===== src/rtl/data_plane_tx.sv =====
// Burst transmitter: GPP words are queued in a FIFO and sent as PKT_WORDS-long
// bursts tagged with the latched destination. DATA_TX_PAD_EN enables zero-padding of short bursts.
module data_plane_tx #(
    parameter int PKT_WORDS = 5,
    parameter int BUF_DEPTH = 8
) (
    input  logic        clk,
    input  logic        rst,
    input  logic [15:0] node_id,
    input  logic        gpp_wtr_dp,
    input  logic [15:0] gpp_tx_data,
    input  logic [15:0] tx_dest_id,
    input  logic        tx_start,
    input  logic        tx_grant,
    output logic [31:0] data_tx_packet,
    output logic        tx_busy,
    output logic        data_tx_complete_flag,
    output logic [3:0]  tx_level,
    output logic        tx_error
);
    localparam logic [15:0] RSVD_ID  = 16'hFFFF;
    localparam logic [31:0] IDLE_PKT = {16'hFFFF, 16'h0000};
    localparam int PW = (BUF_DEPTH > 1) ? $clog2(BUF_DEPTH) : 1;
    localparam int LW = $clog2(BUF_DEPTH + 1);
    localparam int CW = $clog2(PKT_WORDS + 1);

    typedef enum logic [1:0] {IDLE, WAIT_GRANT, SEND, DONE} state_t;

    state_t        state_q, state_d;
    logic [PW-1:0] wr_ptr_q, wr_ptr_d, rd_ptr_q, rd_ptr_d;
    logic [LW-1:0] level_q, level_d;
    logic [CW-1:0] cnt_q, cnt_d;
    logic [15:0]   dest_q, dest_d;
    logic [31:0]   pkt_q, pkt_d;
    logic          err_q, err_d;
    logic [15:0]   mem_q [BUF_DEPTH];
    logic          push, pop, load, start_ok, count_ok;

    function automatic logic [PW-1:0] ptr_inc(input logic [PW-1:0] p);
        return (p == PW'(BUF_DEPTH - 1)) ? '0 : p + PW'(1);
    endfunction

    // Word-count rule is judged on the level before any same-cycle write.
`ifdef DATA_TX_PAD_EN
    assign count_ok = (level_q != '0);
`else
    assign count_ok = (level_q >= LW'(PKT_WORDS));
`endif

    assign start_ok = (tx_dest_id != node_id) && (tx_dest_id != RSVD_ID) && count_ok;

    always_comb begin
        state_d = state_q;
        dest_d  = dest_q;
        cnt_d   = cnt_q;
        pkt_d   = IDLE_PKT;
        err_d   = 1'b0;
        load    = 1'b0;
        pop     = 1'b0;
        push    = gpp_wtr_dp && (state_q != SEND) && (level_q < LW'(BUF_DEPTH));
        if (gpp_wtr_dp && !push) err_d = 1'b1;

        case (state_q)
            IDLE: begin
                if (tx_start) begin
                    if (start_ok) begin
                        state_d = WAIT_GRANT;
                        dest_d  = tx_dest_id;
                    end else begin
                        err_d = 1'b1;
                    end
                end
            end
            WAIT_GRANT: begin
                if (tx_grant) begin
                    state_d = SEND;
                    cnt_d   = CW'(1);
                    load    = 1'b1;
                end
            end
            SEND: begin
                if (cnt_q == CW'(PKT_WORDS)) begin
                    state_d = DONE;
                end else begin
                    cnt_d = cnt_q + CW'(1);
                    load  = 1'b1;
                end
            end
            default: state_d = IDLE;
        endcase

        // Loading the packet register pops the head; an empty buffer sends a zero pad.
        if (load) begin
            pop   = (level_q != '0);
            pkt_d = {dest_q, pop ? mem_q[rd_ptr_q] : 16'h0000};
        end

        wr_ptr_d = push ? ptr_inc(wr_ptr_q) : wr_ptr_q;
        rd_ptr_d = pop  ? ptr_inc(rd_ptr_q) : rd_ptr_q;
        level_d  = level_q + LW'(push) - LW'(pop);
    end

    always_ff @(posedge clk or posedge rst) begin
        if (rst) begin
            state_q  <= IDLE;
            wr_ptr_q <= '0;
            rd_ptr_q <= '0;
            level_q  <= '0;
            cnt_q    <= '0;
            dest_q   <= RSVD_ID;
            pkt_q    <= IDLE_PKT;
            err_q    <= 1'b0;
        end else begin
            state_q  <= state_d;
            wr_ptr_q <= wr_ptr_d;
            rd_ptr_q <= rd_ptr_d;
            level_q  <= level_d;
            cnt_q    <= cnt_d;
            dest_q   <= dest_d;
            pkt_q    <= pkt_d;
            err_q    <= err_d;
        end
    end

    always_ff @(posedge clk) begin
        if (push) mem_q[wr_ptr_q] <= gpp_tx_data;
    end

    assign data_tx_packet        = pkt_q;
    assign tx_busy               = (state_q != IDLE);
    assign data_tx_complete_flag = (state_q == DONE);
    assign tx_level              = 4'(level_q);
    assign tx_error              = err_q;
endmodule


===== config.mk =====
export PLATFORM = ihp-sg13g2
export DESIGN_NAME = data_plane_tx
export DESIGN_NICKNAME = d
export VERILOG_FILES = /design/src/rtl/data_plane_tx.sv
export SDC_FILE = /design/constraint.sdc
export NUM_CORES = 1
export LEC_CHECK = 0
export BUFFER_PORTS_ARGS = -buffer_cell sg13g2_buf_1
export CAP_MARGIN = 10
export CORE_MARGIN = 24
export CORE_UTILIZATION = 60
export CTS_BUF_LIST = sg13g2_buf_16
export CTS_CLUSTER_SIZE = 7
export DETAILED_ROUTE_END_ITERATION = 6
export MAX_ROUTING_LAYER = Metal4
export PLACE_DENSITY = 0.86
export SLEW_MARGIN = 20
export SYNTH_ARGS = -nofsm -noshare
export SYNTH_HDL_FRONTEND = slang
export SYNTH_SLANG_ARGS = --single-unit

===== constraint.sdc =====
create_clock -name clk -period 3.9 [get_ports clk]
set_input_delay 0 -clock clk [delete_from_list [all_inputs] [get_ports clk]]
set_output_delay 0 -clock clk [all_outputs]
set_load 0.02 [all_outputs]

===== ihp-sg13g2_excerpts/config.mk =====
# Some lines of ihp-sg13g2/config.mk
# A value set with ?= is a default, which the design's own settings replace.
export DONT_USE_CELLS += \
sg13g2_lgcp_1 \
sg13g2_sighold \
sg13g2_slgcp_1 \
sg13g2_dfrbp_2
export IO_PLACER_V ?= Metal2
export IO_PLACER_H ?= Metal3
export CORE_MARGIN ?= 17.5
export PLACE_DENSITY ?= 0.65
export MIN_ROUTING_LAYER    ?= Metal2
export MAX_ROUTING_LAYER    ?= Metal5

===== ihp-sg13g2_excerpts/tech.lef =====
# Some lines of ihp-sg13g2/lef/sg13g2_tech.lef
LAYER Metal1
  TYPE ROUTING ;
  DIRECTION HORIZONTAL ;
  PITCH 0.42 ;
  WIDTH 0.16 ;
END Metal1
LAYER Metal2
  TYPE ROUTING ;
  DIRECTION VERTICAL ;
  PITCH 0.48 ;
  WIDTH 0.20 ;
END Metal2
LAYER Metal3
  TYPE ROUTING ;
  DIRECTION HORIZONTAL ;
  PITCH 0.42 ;
  WIDTH 0.20 ;
END Metal3
LAYER Metal4
  TYPE ROUTING ;
  DIRECTION VERTICAL ;
  PITCH 0.48 ;
  WIDTH 0.20 ;
END Metal4
LAYER Metal5
  TYPE ROUTING ;
  DIRECTION HORIZONTAL ;
  PITCH 0.42 ;
  WIDTH 0.20 ;
END Metal5
# Some lines of ihp-sg13g2/lef/sg13g2_stdcell.lef
SITE CoreSite
  CLASS CORE ;
  SIZE 0.48 BY 3.78 ;
END CoreSite

===== ihp-sg13g2_excerpts/setRC.tcl =====
# Some lines of ihp-sg13g2/setRC.tcl
# kohm/um and pF/um, for estimates until the routed wires are extracted.
set_layer_rc -layer Metal2 -resistance 2.53519E-03 -capacitance 1.69121E-04
set_layer_rc -layer Metal3 -resistance 1.54329E-03 -capacitance 1.82832E-04
set_layer_rc -layer Metal4 -resistance 6.31424E-04 -capacitance 1.66454E-04
set_layer_rc -layer Metal5 -resistance 6.84051E-04 -capacitance 8.57431E-05
set_wire_rc -signal -resistance 2.07259E-03 -capacitance 1.73072E-04
set_wire_rc -clock -resistance 2.48603E-03 -capacitance 1.44812E-04

===== ihp-sg13g2_excerpts/cells.lib =====
/* Parts of the Liberty data used for synthesis and timing (excerpt, values as in the source).
   Cells: for some kinds of gate, the type with the most instances after synthesis. Some cells of
   the worst setup path after synthesis are included. Some of that path's arcs have their delay
   table, in full. The other tables are samples, cut to their first index points. Other cells,
   attributes and tables are omitted. */
/* ihp-sg13g2/lib/sg13g2_stdcell_typ_1p20V_25C.lib */
library (sg13g2_stdcell_typ_1p20V_25C) {
  delay_model : table_lookup;
  capacitive_load_unit (1,pf);
  leakage_power_unit : "1pW";
  time_unit : "1ns";
  voltage_unit : "1V";
  nom_temperature : 25;
  nom_voltage : 1.2;
  operating_conditions (sg13g2_stdcell_typ_1p20V_25C) {
    process : 1;
    temperature : 25;
    voltage : 1.2;
  }
  power_lut_template (POWER_7x7ds1) {
    variable_1 : input_transition_time;
    variable_2 : total_output_net_capacitance;
  }
  lu_table_template (TIMING_DELAY_7x7ds1) {
    variable_1 : input_net_transition;
    variable_2 : total_output_net_capacitance;
  }
  power_lut_template (passive_POWER_7x1ds1) {
    variable_1 : input_transition_time;
  }
  cell (sg13g2_dfrbpq_1) {
    area : 48.9888;
    cell_leakage_power : 510.516;
    pin (Q) {
      direction : "output";
      function : "IQ";
    }
    pin (CLK) {
      direction : "input";
      capacitance : 0.00276968;
      rise_capacitance : 0.00296935;
      fall_capacitance : 0.00253673;
      internal_power () {
        rise_power (passive_POWER_7x1ds1) {
          index_1 ("0.0186, 0.0966");
          values ( \
            "0.0110468, 0.0106605" \
          );
        }
      }
    }
    pin (D) {
      direction : "input";
      capacitance : 0.00141962;
      rise_capacitance : 0.00140953;
      fall_capacitance : 0.00142972;
    }
    pin (RESET_B) {
      direction : "input";
      capacitance : 0.00508666;
      rise_capacitance : 0.00509659;
      fall_capacitance : 0.00507838;
    }
    ff (IQ,IQN) {
      clear : "RESET_B'";
      clocked_on : "CLK";
      next_state : "D";
    }
  }
  cell (sg13g2_inv_1) {
    area : 5.4432;
    cell_leakage_power : 63.0032;
    pin (Y) {
      direction : "output";
      function : "!(A)";
    }
    pin (A) {
      direction : "input";
      capacitance : 0.00286745;
      rise_capacitance : 0.0029192;
      fall_capacitance : 0.00281571;
    }
  }
  cell (sg13g2_mux2_1) {
    area : 18.144;
    cell_leakage_power : 246.339;
    pin (X) {
      direction : "output";
      function : "(!S*A0)+(S*A1)";
      internal_power () {
        related_pin : "S";
        rise_power (POWER_7x7ds1) {
          index_1 ("0.0186, 0.0966, 0.174");
          index_2 ("0.001, 0.0234, 0.039");
          values ( \
            "0.00907677, 0.00945737, 0.00948487", \
            "0.00898543, 0.00934673, 0.00940513", \
            "0.00895423, 0.00924473, 0.00930633" \
          );
        }
      }
    }
    pin (A0) {
      direction : "input";
      capacitance : 0.00278055;
      rise_capacitance : 0.00282301;
      fall_capacitance : 0.00273808;
    }
    pin (A1) {
      direction : "input";
      capacitance : 0.00288461;
      rise_capacitance : 0.0029269;
      fall_capacitance : 0.00284232;
    }
    pin (S) {
      direction : "input";
      capacitance : 0.00505031;
      rise_capacitance : 0.00509659;
      fall_capacitance : 0.00500403;
    }
  }
  cell (sg13g2_nor2b_1) {
    area : 9.072;
    cell_leakage_power : 130.258;
    pin (Y) {
      direction : "output";
      function : "!(A+!B_N)";
    }
    pin (A) {
      direction : "input";
      capacitance : 0.00292348;
      rise_capacitance : 0.00299738;
      fall_capacitance : 0.00284958;
    }
    pin (B_N) {
      direction : "input";
      capacitance : 0.00226593;
      rise_capacitance : 0.00229613;
      fall_capacitance : 0.00223574;
    }
  }
  cell (sg13g2_nor4_1) {
    area : 10.8864;
    pin (Y) {
      direction : "output";
      function : "!(A+B+C+D)";
      timing () {
        related_pin : "D";
        timing_sense : negative_unate;
        timing_type : combinational;
        cell_rise (TIMING_DELAY_7x7ds1) {
          index_1 ("0.0186, 0.0966, 0.174, 0.3294, 0.6408, 1.263, 2.5074");
          index_2 ("0.001, 0.0234, 0.039, 0.0648, 0.108, 0.18, 0.3");
          values ( \
            "0.0712824, 0.340684, 0.524092, 0.827121, 1.33399, 2.17858, 3.58569", \
            "0.0957404, 0.36616, 0.550425, 0.854404, 1.36177, 2.2068, 3.61504", \
            "0.114737, 0.393262, 0.577371, 0.881373, 1.38924, 2.23396, 3.64324", \
            "0.142229, 0.450934, 0.636209, 0.939482, 1.44672, 2.29249, 3.70033", \
            "0.181979, 0.553765, 0.752806, 1.06226, 1.56895, 2.41377, 3.82111", \
            "0.239627, 0.705366, 0.941185, 1.28362, 1.81035, 2.65385, 4.05714", \
            "0.326447, 0.919395, 1.21411, 1.62979, 2.23262, 3.13332, 4.55137" \
          );
        }
      }
    }
    pin (A) {
      direction : "input";
      capacitance : 0.00298675;
      rise_capacitance : 0.0029524;
      fall_capacitance : 0.00302109;
    }
    pin (B) {
      direction : "input";
      capacitance : 0.003003;
      rise_capacitance : 0.00299387;
      fall_capacitance : 0.00301212;
    }
    pin (C) {
      direction : "input";
      capacitance : 0.00297233;
      rise_capacitance : 0.00298617;
      fall_capacitance : 0.00295848;
    }
    pin (D) {
      direction : "input";
      capacitance : 0.00283259;
      rise_capacitance : 0.00292446;
      fall_capacitance : 0.00274073;
    }
  }
  cell (sg13g2_or2_2) {
    area : 10.8864;
    pin (X) {
      direction : "output";
      function : "(A+B)";
      timing () {
        related_pin : "B";
        timing_sense : positive_unate;
        timing_type : combinational;
        cell_fall (TIMING_DELAY_7x7ds1) {
          index_1 ("0.0186, 0.0966, 0.174, 0.3294, 0.6408, 1.263, 2.5074");
          index_2 ("0.001, 0.0468, 0.078, 0.1296, 0.216, 0.36, 0.6");
          values ( \
            "0.114227, 0.192783, 0.230313, 0.28951, 0.386192, 0.54599, 0.811806", \
            "0.148559, 0.22736, 0.2652, 0.324328, 0.421035, 0.580968, 0.846809", \
            "0.176515, 0.256731, 0.294816, 0.354135, 0.450781, 0.610824, 0.877017", \
            "0.219867, 0.303475, 0.341551, 0.401037, 0.49833, 0.658425, 0.924494", \
            "0.281916, 0.373075, 0.412187, 0.471538, 0.568074, 0.727133, 0.992667", \
            "0.362226, 0.467193, 0.507956, 0.569765, 0.664745, 0.82299, 1.08894", \
            "0.469712, 0.595083, 0.641605, 0.70499, 0.803048, 0.961606, 1.22599" \
          );
        }
      }
    }
    pin (A) {
      direction : "input";
      capacitance : 0.00245609;
      rise_capacitance : 0.00244437;
      fall_capacitance : 0.00246782;
    }
    pin (B) {
      direction : "input";
      capacitance : 0.00228363;
      rise_capacitance : 0.00233603;
      fall_capacitance : 0.00223122;
    }
  }
}

### Word-level counts from Yosys, hierarchy flattened

Memories as Yosys holds them, arrays and structs flattened.
Cells that the tools add are included.

| cells by class | value |
|---|---|
| $add $sub $neg | 5 |
| muxes and demuxes | 22 |
| eq/ne operators | 14 |
| $lt $le $gt $ge | 2 |
| reductions and logical operators | 13 |

Operators with widths:

| operator | count |
|---|---|
| 32-bit 2-to-1 mux | 1 |
| 16-bit 2-to-1 mux | 1 |
| 16-bit != test | 1 |
| 16-bit != test, second input constant | 1 |
| 3-bit 2-to-1 mux | 4 |
| 2-bit != test, second input constant | 6 |
| 3-bit by 1-bit adder with 3-bit output, second input constant | 3 |
| 3-bit == test, second input constant | 3 |
| 1-bit 2-to-1 mux | 9 |
| 2-bit 2-to-1 mux | 4 |
| 2-bit case mux with 3 select lines | 1 |
| 3-bit case mux with 2 select lines | 1 |
| 3-bit AND reduction | 2 |
| 1-bit logical AND | 5 |
| 4-bit by 1-bit adder with 4-bit output | 1 |
| 2-bit == test, second input constant | 2 |
| 4-bit by 3-bit greater-or-equal comparator with 1-bit output, second input constant | 1 |
| 4-bit less-than comparator, second input constant | 1 |
| 4-bit AND reduction | 1 |
| 2-bit nonzero test | 2 |
| 4-bit nonzero test | 1 |
| 4-bit by 1-bit subtractor with 4-bit output | 1 |
| 2-bit by 1-bit == test with 1-bit output, second input constant | 1 |
| 2-bit zero test | 1 |
| 2 further kinds | 2 |

| storage, ports and cells | value |
|---|---|
| RAM bits | 128 |
| flip-flop bits (word level) | 64 |
| logic and storage cells | 65 |
| memories kept | 1 |

Memory list:

| name | words | width | rd ports | clocked after memory_dff | write ports | line | source |
|---|---|---|---|---|---|---|---|
| mem_q | 8 | 16 | 1 | 0 | 1 | 36 | `logic [15:0] mem_q [BUF_DEPTH];` |

### Logic depth before layout (Yosys ltp)

| logic depth | value |
|---|---|
| depth in word-level cells | 9 |
| mapped depth | 8 |
| mapped depth without buffers | 5 |

### Least setup slack after synthesis

Ideal clock, no wire load.

| path | value |
|---|---|
| path kind | reg2reg |
| start | register level_q[3] (netlist: tx_level[3]) |
| end | memory mem_q[0][10] |
| required time | 3.778 ns |
| cell stages (with the launch flop) | 8 |
| data arrival time | 1.137 ns |
| slack | 2.641 ns |
| library setup time | 0.122 ns |
| cell sequence | dfrbpq_1 > nand2b_2 > or2_2 > buf_2 > nor4_1 > buf_2 > buf_4 > mux2_1 |

| on the way | value |
|---|---|
| longest elaborated chain between the ends | 4 |

RTL lines:

| what | line | source |
|---|---|---|
| start: declaration | 31 | `logic [LW-1:0] level_q, level_d;` |
| start signal: assignment | 117 | `level_q <= level_d;` |
| 4-bit less-than comparator | 60 | `push = gpp_wtr_dp && (state_q != SEND) && (level_q < LW'(BUF_DEPTH));` |
| 1-bit logical AND | 60 |  |
| 1-bit 2-to-1 mux | 126 | `if (push) mem_q[wr_ptr_q] <= gpp_tx_data;` |
| 1-bit 2-to-1 mux (implied by the code) | 126 |  |
| end: declaration | 36 |  |

No other way between the ends.

### Worst setup path after layout

| path | value |
|---|---|
| start | register state_q[0] |
| end | memory mem_q[5][14] |

| on the way | value |
|---|---|
| longest elaborated chain between the ends | 5 |

RTL lines:

| what | line | source |
|---|---|---|
| start: declaration | 29 | `state_t state_q, state_d;` |
| start signal: assignment | 114 | `state_q <= state_d;` |
| 2-bit != test | 60 |  |
| 1-bit logical AND (2 in series) | 60 |  |
| 1-bit 2-to-1 mux | 126 |  |
| 1-bit 2-to-1 mux (implied by the code) | 126 |  |

No other way between the ends.

### Cells and area after synthesis, for the excerpt's cell types

Cells by type:

| library cell | count | area of all instances (um^2) |
|---|---|---|
| dfrbpq_1 | 192 | 9,405.8 |
| mux2_1 | 139 | 2,522.0 |
| inv_1 | 40 | 217.7 |
| nor2b_1 | 34 | 308.4 |
| nor4_1 | 5 | 54.4 |
| or2_2 | 1 | 10.9 |
| types not in the excerpt (28) | 214 | 3,204.2 |
| all cells | 625 | 15,723.5 |

### Cell delays on the worst setup path before layout

Ideal clock, no wire load.

| start of the path | value |
|---|---|
| path kind | reg2reg |
| launch clock arrival | 0.0000 ns |

Arcs:

| library cell | arc | edges | input slew (ns) | load (pF) | cell delay (ns) | arrival at the output (ns) |
|---|---|---|---|---|---|---|
| dfrbpq_1 | CLK->Q | rise->fall | 0.0000 | 0.0341 | 0.2238 | 0.2238 |
| nand2b_2 | A_N->Y | fall->fall | 0.1105 | 0.0077 | 0.1423 | 0.3662 |
| or2_2 | B->X | fall->fall | 0.0403 | 0.0026 | 0.1265 | 0.4927 |
| buf_2 | A->X | fall->fall | 0.0327 | 0.0169 | 0.0890 | 0.5817 |
| nor4_1 | D->Y | fall->rise | 0.0391 | 0.0027 | 0.0977 | 0.6794 |
| buf_2 | A->X | rise->rise | 0.1128 | 0.0344 | 0.1508 | 0.8302 |
| buf_4 | A->X | rise->rise | 0.0817 | 0.0510 | 0.1459 | 0.9762 |
| mux2_1 | S->X | rise->fall | 0.0681 | 0.0014 | 0.1610 | 1.1372 |

| at the end point | value |
|---|---|
| data arrival time | 1.1372 ns |
| required time | 3.7779 ns |
| slack | 2.6407 ns |

==> results.yml <==
sta:
  period_share: 0.4763
  drv_fanout: 1
  rsz0062_at_grt: "false"
  slew_headroom: 0.7442
  period_minus_slack_ns: 1.857
  slew_violations: 0
  clock.fmax_mhz: 538.4
  tns_ns: 0
  setup_viol: 0
  hold_violations: 0
  tightest_slew_ns: 0.6415
  finalClockSkew_ns: 0.004405
clocking:
  postCtsHoldBufs: 22
  h-tree-depth: 5
  clk-insertion-delay-late_ns: 0.29
  cts.sinks: 192
  cts.path.max_buffers: 3
  ctsResizeCount: 0
  post-cts-setup-buffer-count: 0
  cts_buffers: 49
  cts_root_buf: "buf_16"
  clk_pin_slew_worst_paths_ns: 0.02
  cts_tree: "done"
power:
  power_uw: 8042
  p_seq_frac: 0.488
  p_clk_frac: 0.312
  intPower_uw: 6383
  p_leak_uw: 0.5659
  ir_drop_mv: 3.737
  p_sw_frac: 0.2063
  p_comb_frac: 0.200
  power.density_mw_per_mm2: 410.8
  p_switching_uw: 1659
critical_path:
  cp-end-kind: "flop"
  reg2reg_depth: 6
  cp.arrival_ns: 2.02
  critPathMostFrequentCell: "buf_1"
  cp_max_fo: 8
  r2r-end: "mem_q[5][14]"
  path_buf_inv: 2
  required_ns: 4.07
  cpMaxStageDelayCell: "nand4_1"
  rr_startpoint: "state_q[0]"
  crit_family: "simple AND/OR/NAND/NOR gates"
  path_class: "flop to flop"
  setup.worst_path.start_class: "flop"
  slowest_delay_ns: 0.58
  path_cells: "nor2b_2, nor2_2, buf_1, nand4_1, buf_1, mux2_1"
  ff2ff_setup_slack_ns: 2.04
logic_synthesis:
  yosysTopAreaCellShare: 0.5982
  ys_warn_count: 1
  syn_inst: 625
  synth_cell_types: 34
  seq_area_frac_synth: 0.5982
  ys_top_cells_by_area: "dfrbpq_1, mux2_1, mux4_1, xnor2_1, nor2b_1"
  ys_ff_latch: 192
  netlist_area_sq_mm: 0.01572
  synth_top_area_cell: "dfrbpq_1"
  avgSynthCellArea_sq_um: 25.16
detailed_routing:
  vias: 5484
  route.antenna.remaining_nets: 0
  drt-total-wl_microns: 28790
  drc: 0
  firstDrtPassIters: 4
  vias_per_cell: 6.066
  wire_per_inst_microns: 31.85
  drt_iter0_markers: 272
global_routing:
  antenna_found_initial: 0
  grt_max_degree: 17
  grtUsagemetal2: 0.2399
  first_global_vias: 5993
  track_usage: 0.1215
  grt_use_metal4: 0
  grt_pass1_wl_microns: 44840
  top_usage_layer: "Metal2"
  use_metal3: 0.1239
  grt.overflow.total: 0
die:
  start_util: 0.6123
  die_h_microns: 209.9
  tapCellCount: 0
  core-area_sq_mm: 0.02568
  rows: 42
  die_area_sq_mm: 0.04405
  die_w_microns: 209.9
  pin_count: 92
worst_hold_path:
  holdPathStages: 2
  hold_path_startpoint: "gpp_tx_data[10]"
  min_to: "mem_q[1][10]"
  worstHoldPathType: "primary input to flop"
finish:
  drive_gt1_frac: 0.06416
  diodes: 0
  fin_nets: 959
  area_growth_pct: 24.52
place:
  finalWeightedCongestion: 0.7448
  portBuffers: 91
  dp.final_hpwl_microns: 20380
run_status:
  status: "finished, violations left"
  violations: "max-fanout violations"
flow_run:
  drv_cap: 0
[power by group through the flow]
stage / sequential [uW] / combinational, uW / clock, uW
5_1_grt: 3970 / 1740 / 2610
2_1_floorplan: 3850 / 1270 / 0
3_5_place_dp: 3930 / 1570 / 0
6_report: 3920 / 1610 / 2510
3_3_place_gp: 3890 / 1520 / 0
4_1_cts: 3920 / 1620 / 2520
[metrics by stage]
| stage | utilization | area [sq um] | cells | hold WS, ns | setup WS (ns) |
|---|---|---|---|---|---|
| floorplan | - | 16650 | 752 | 0.09557 | 2.571 |
| global placement | 0.6619 | 17000 | 833 | 0.2206 | 2.158 |
| detailed placement | 0.6619 | 17000 | 833 | 0.2232 | 2.122 |
| CTS | 0.7624 | 19580 | 904 | 0.002233 | 2.022 |
| global route | 0.7624 | 19580 | 904 | 0.01308 | 1.903 |
| finish | 0.7624 | 19580 | 904 | 0.01713 | 2.043 |
[cells in the final DEF (no fill, tap or decap), types with 2 or more instances in the layout]
cell / synthesis / layout
mux4_1: 32 / 32
a22oi_1: 2 / 2
a21oi_1: 21 / 21
nand4_1: 11 / 11
buf_1: 30 / 137
xnor2_1: 23 / 23
mux2_2: 5 / 5
nand2b_1: 4 / 4
nor2_1: 22 / 22
o21ai_1: 6 / 6
nor3_1: 6 / 6
and3_1: 2 / 2
dfrbpq_1: 192 / 192
nand3_1: 2 / 2
nand2_1: 6 / 6
tiehi: 1 / 128
or2_1: 3 / 3
nor4_1: 5 / 5
and2_1: 3 / 3
xor2_1: 3 / 3
nor2b_1: 34 / 34
buf_16: 2 / 49
dlygate4sd3_1: 0 / 22
mux2_1: 139 / 139
inv_1: 40 / 40
[worst reg2reg max path, stage delays in order, from the launching register on]
cell      delay, ns
dfrbpq_1       0.26
nor2b_2        0.11
nor2_2         0.10
buf_1          0.19
nand4_1        0.58
buf_1          0.31
mux2_1         0.18
[layer usage]
metal	routed length, microns	share of wire	up-vias
Metal1	-	-	2789
Metal2	16440	0.57	2569
Metal3	11590	0.40	126
Metal4	762	0.026	0
Metal5	0	0	-
[flip-flops by register name (all words and copies together) (netlist names)]
register	count
cnt_q	3
data_tx_packet	32
dest_q	16
mem_q	128
rd_ptr_q	3
state_q	2
tx_error	1
tx_level	4
wr_ptr_q	3
[logic make-up after synthesis]
family / share of synthesized area
muxes: 0.2443
other: 0.0004616
AOI/OAI and AO/OA: 0.01696
xor gates and xnor gates: 0.02400
DFF: 0.5982
buffers and inverters: 0.05470
and+or+nand+nor: 0.06139
[area by class of cell]
class / count / area (sq um)
inverter: 40 / 217.7
fill: 862 / 6102
timing repair buffer: 159 / 1354
clock buffer: 49 / 2223
multi-input combinational: 336 / 5450
tie: 128 / 929.0
sequential: 192 / 9406
[cell usage after synthesis, drive strengths merged]
| library cell | number |
|---|---|
| tiehi | 1 |
| nor3 | 6 |
| nor2 | 23 |
| nand2 | 6 |
| and4 | 1 |
| inv | 40 |
| nand3 | 2 |
| nor4 | 5 |
| o21ai | 6 |
| and2 | 3 |
| mux2 | 144 |
| a22oi | 2 |
| xnor2 | 23 |
| xor2 | 3 |
| mux4 | 32 |
| a21oi | 21 |
| nand4 | 11 |
| nand2b | 5 |
| or2 | 4 |
| and3 | 2 |
| dfrbpq | 192 |
| buf | 56 |
| nor2b | 35 |
| nand3b | 1 |
| or4 | 1 |
[worst max-delay path by stage]
| stage | cells past startpoint | to | startpoint |
|---|---|---|---|
| final | 6 | mem_q[5][14] | state_q[0] |
| after global routing | 6 | mem_q[5][4] | state_q[0] |
| after CTS | 6 | mem_q[5][3] | state_q[0] |
| after detailed placement | 6 | mem_q[6][13] | state_q[1] |
| after global placement | 6 | mem_q[5][10] | state_q[1] |
| after floorplan | 1 | cnt_q[0] | rst |
Power figures use the tool's default switching activity.
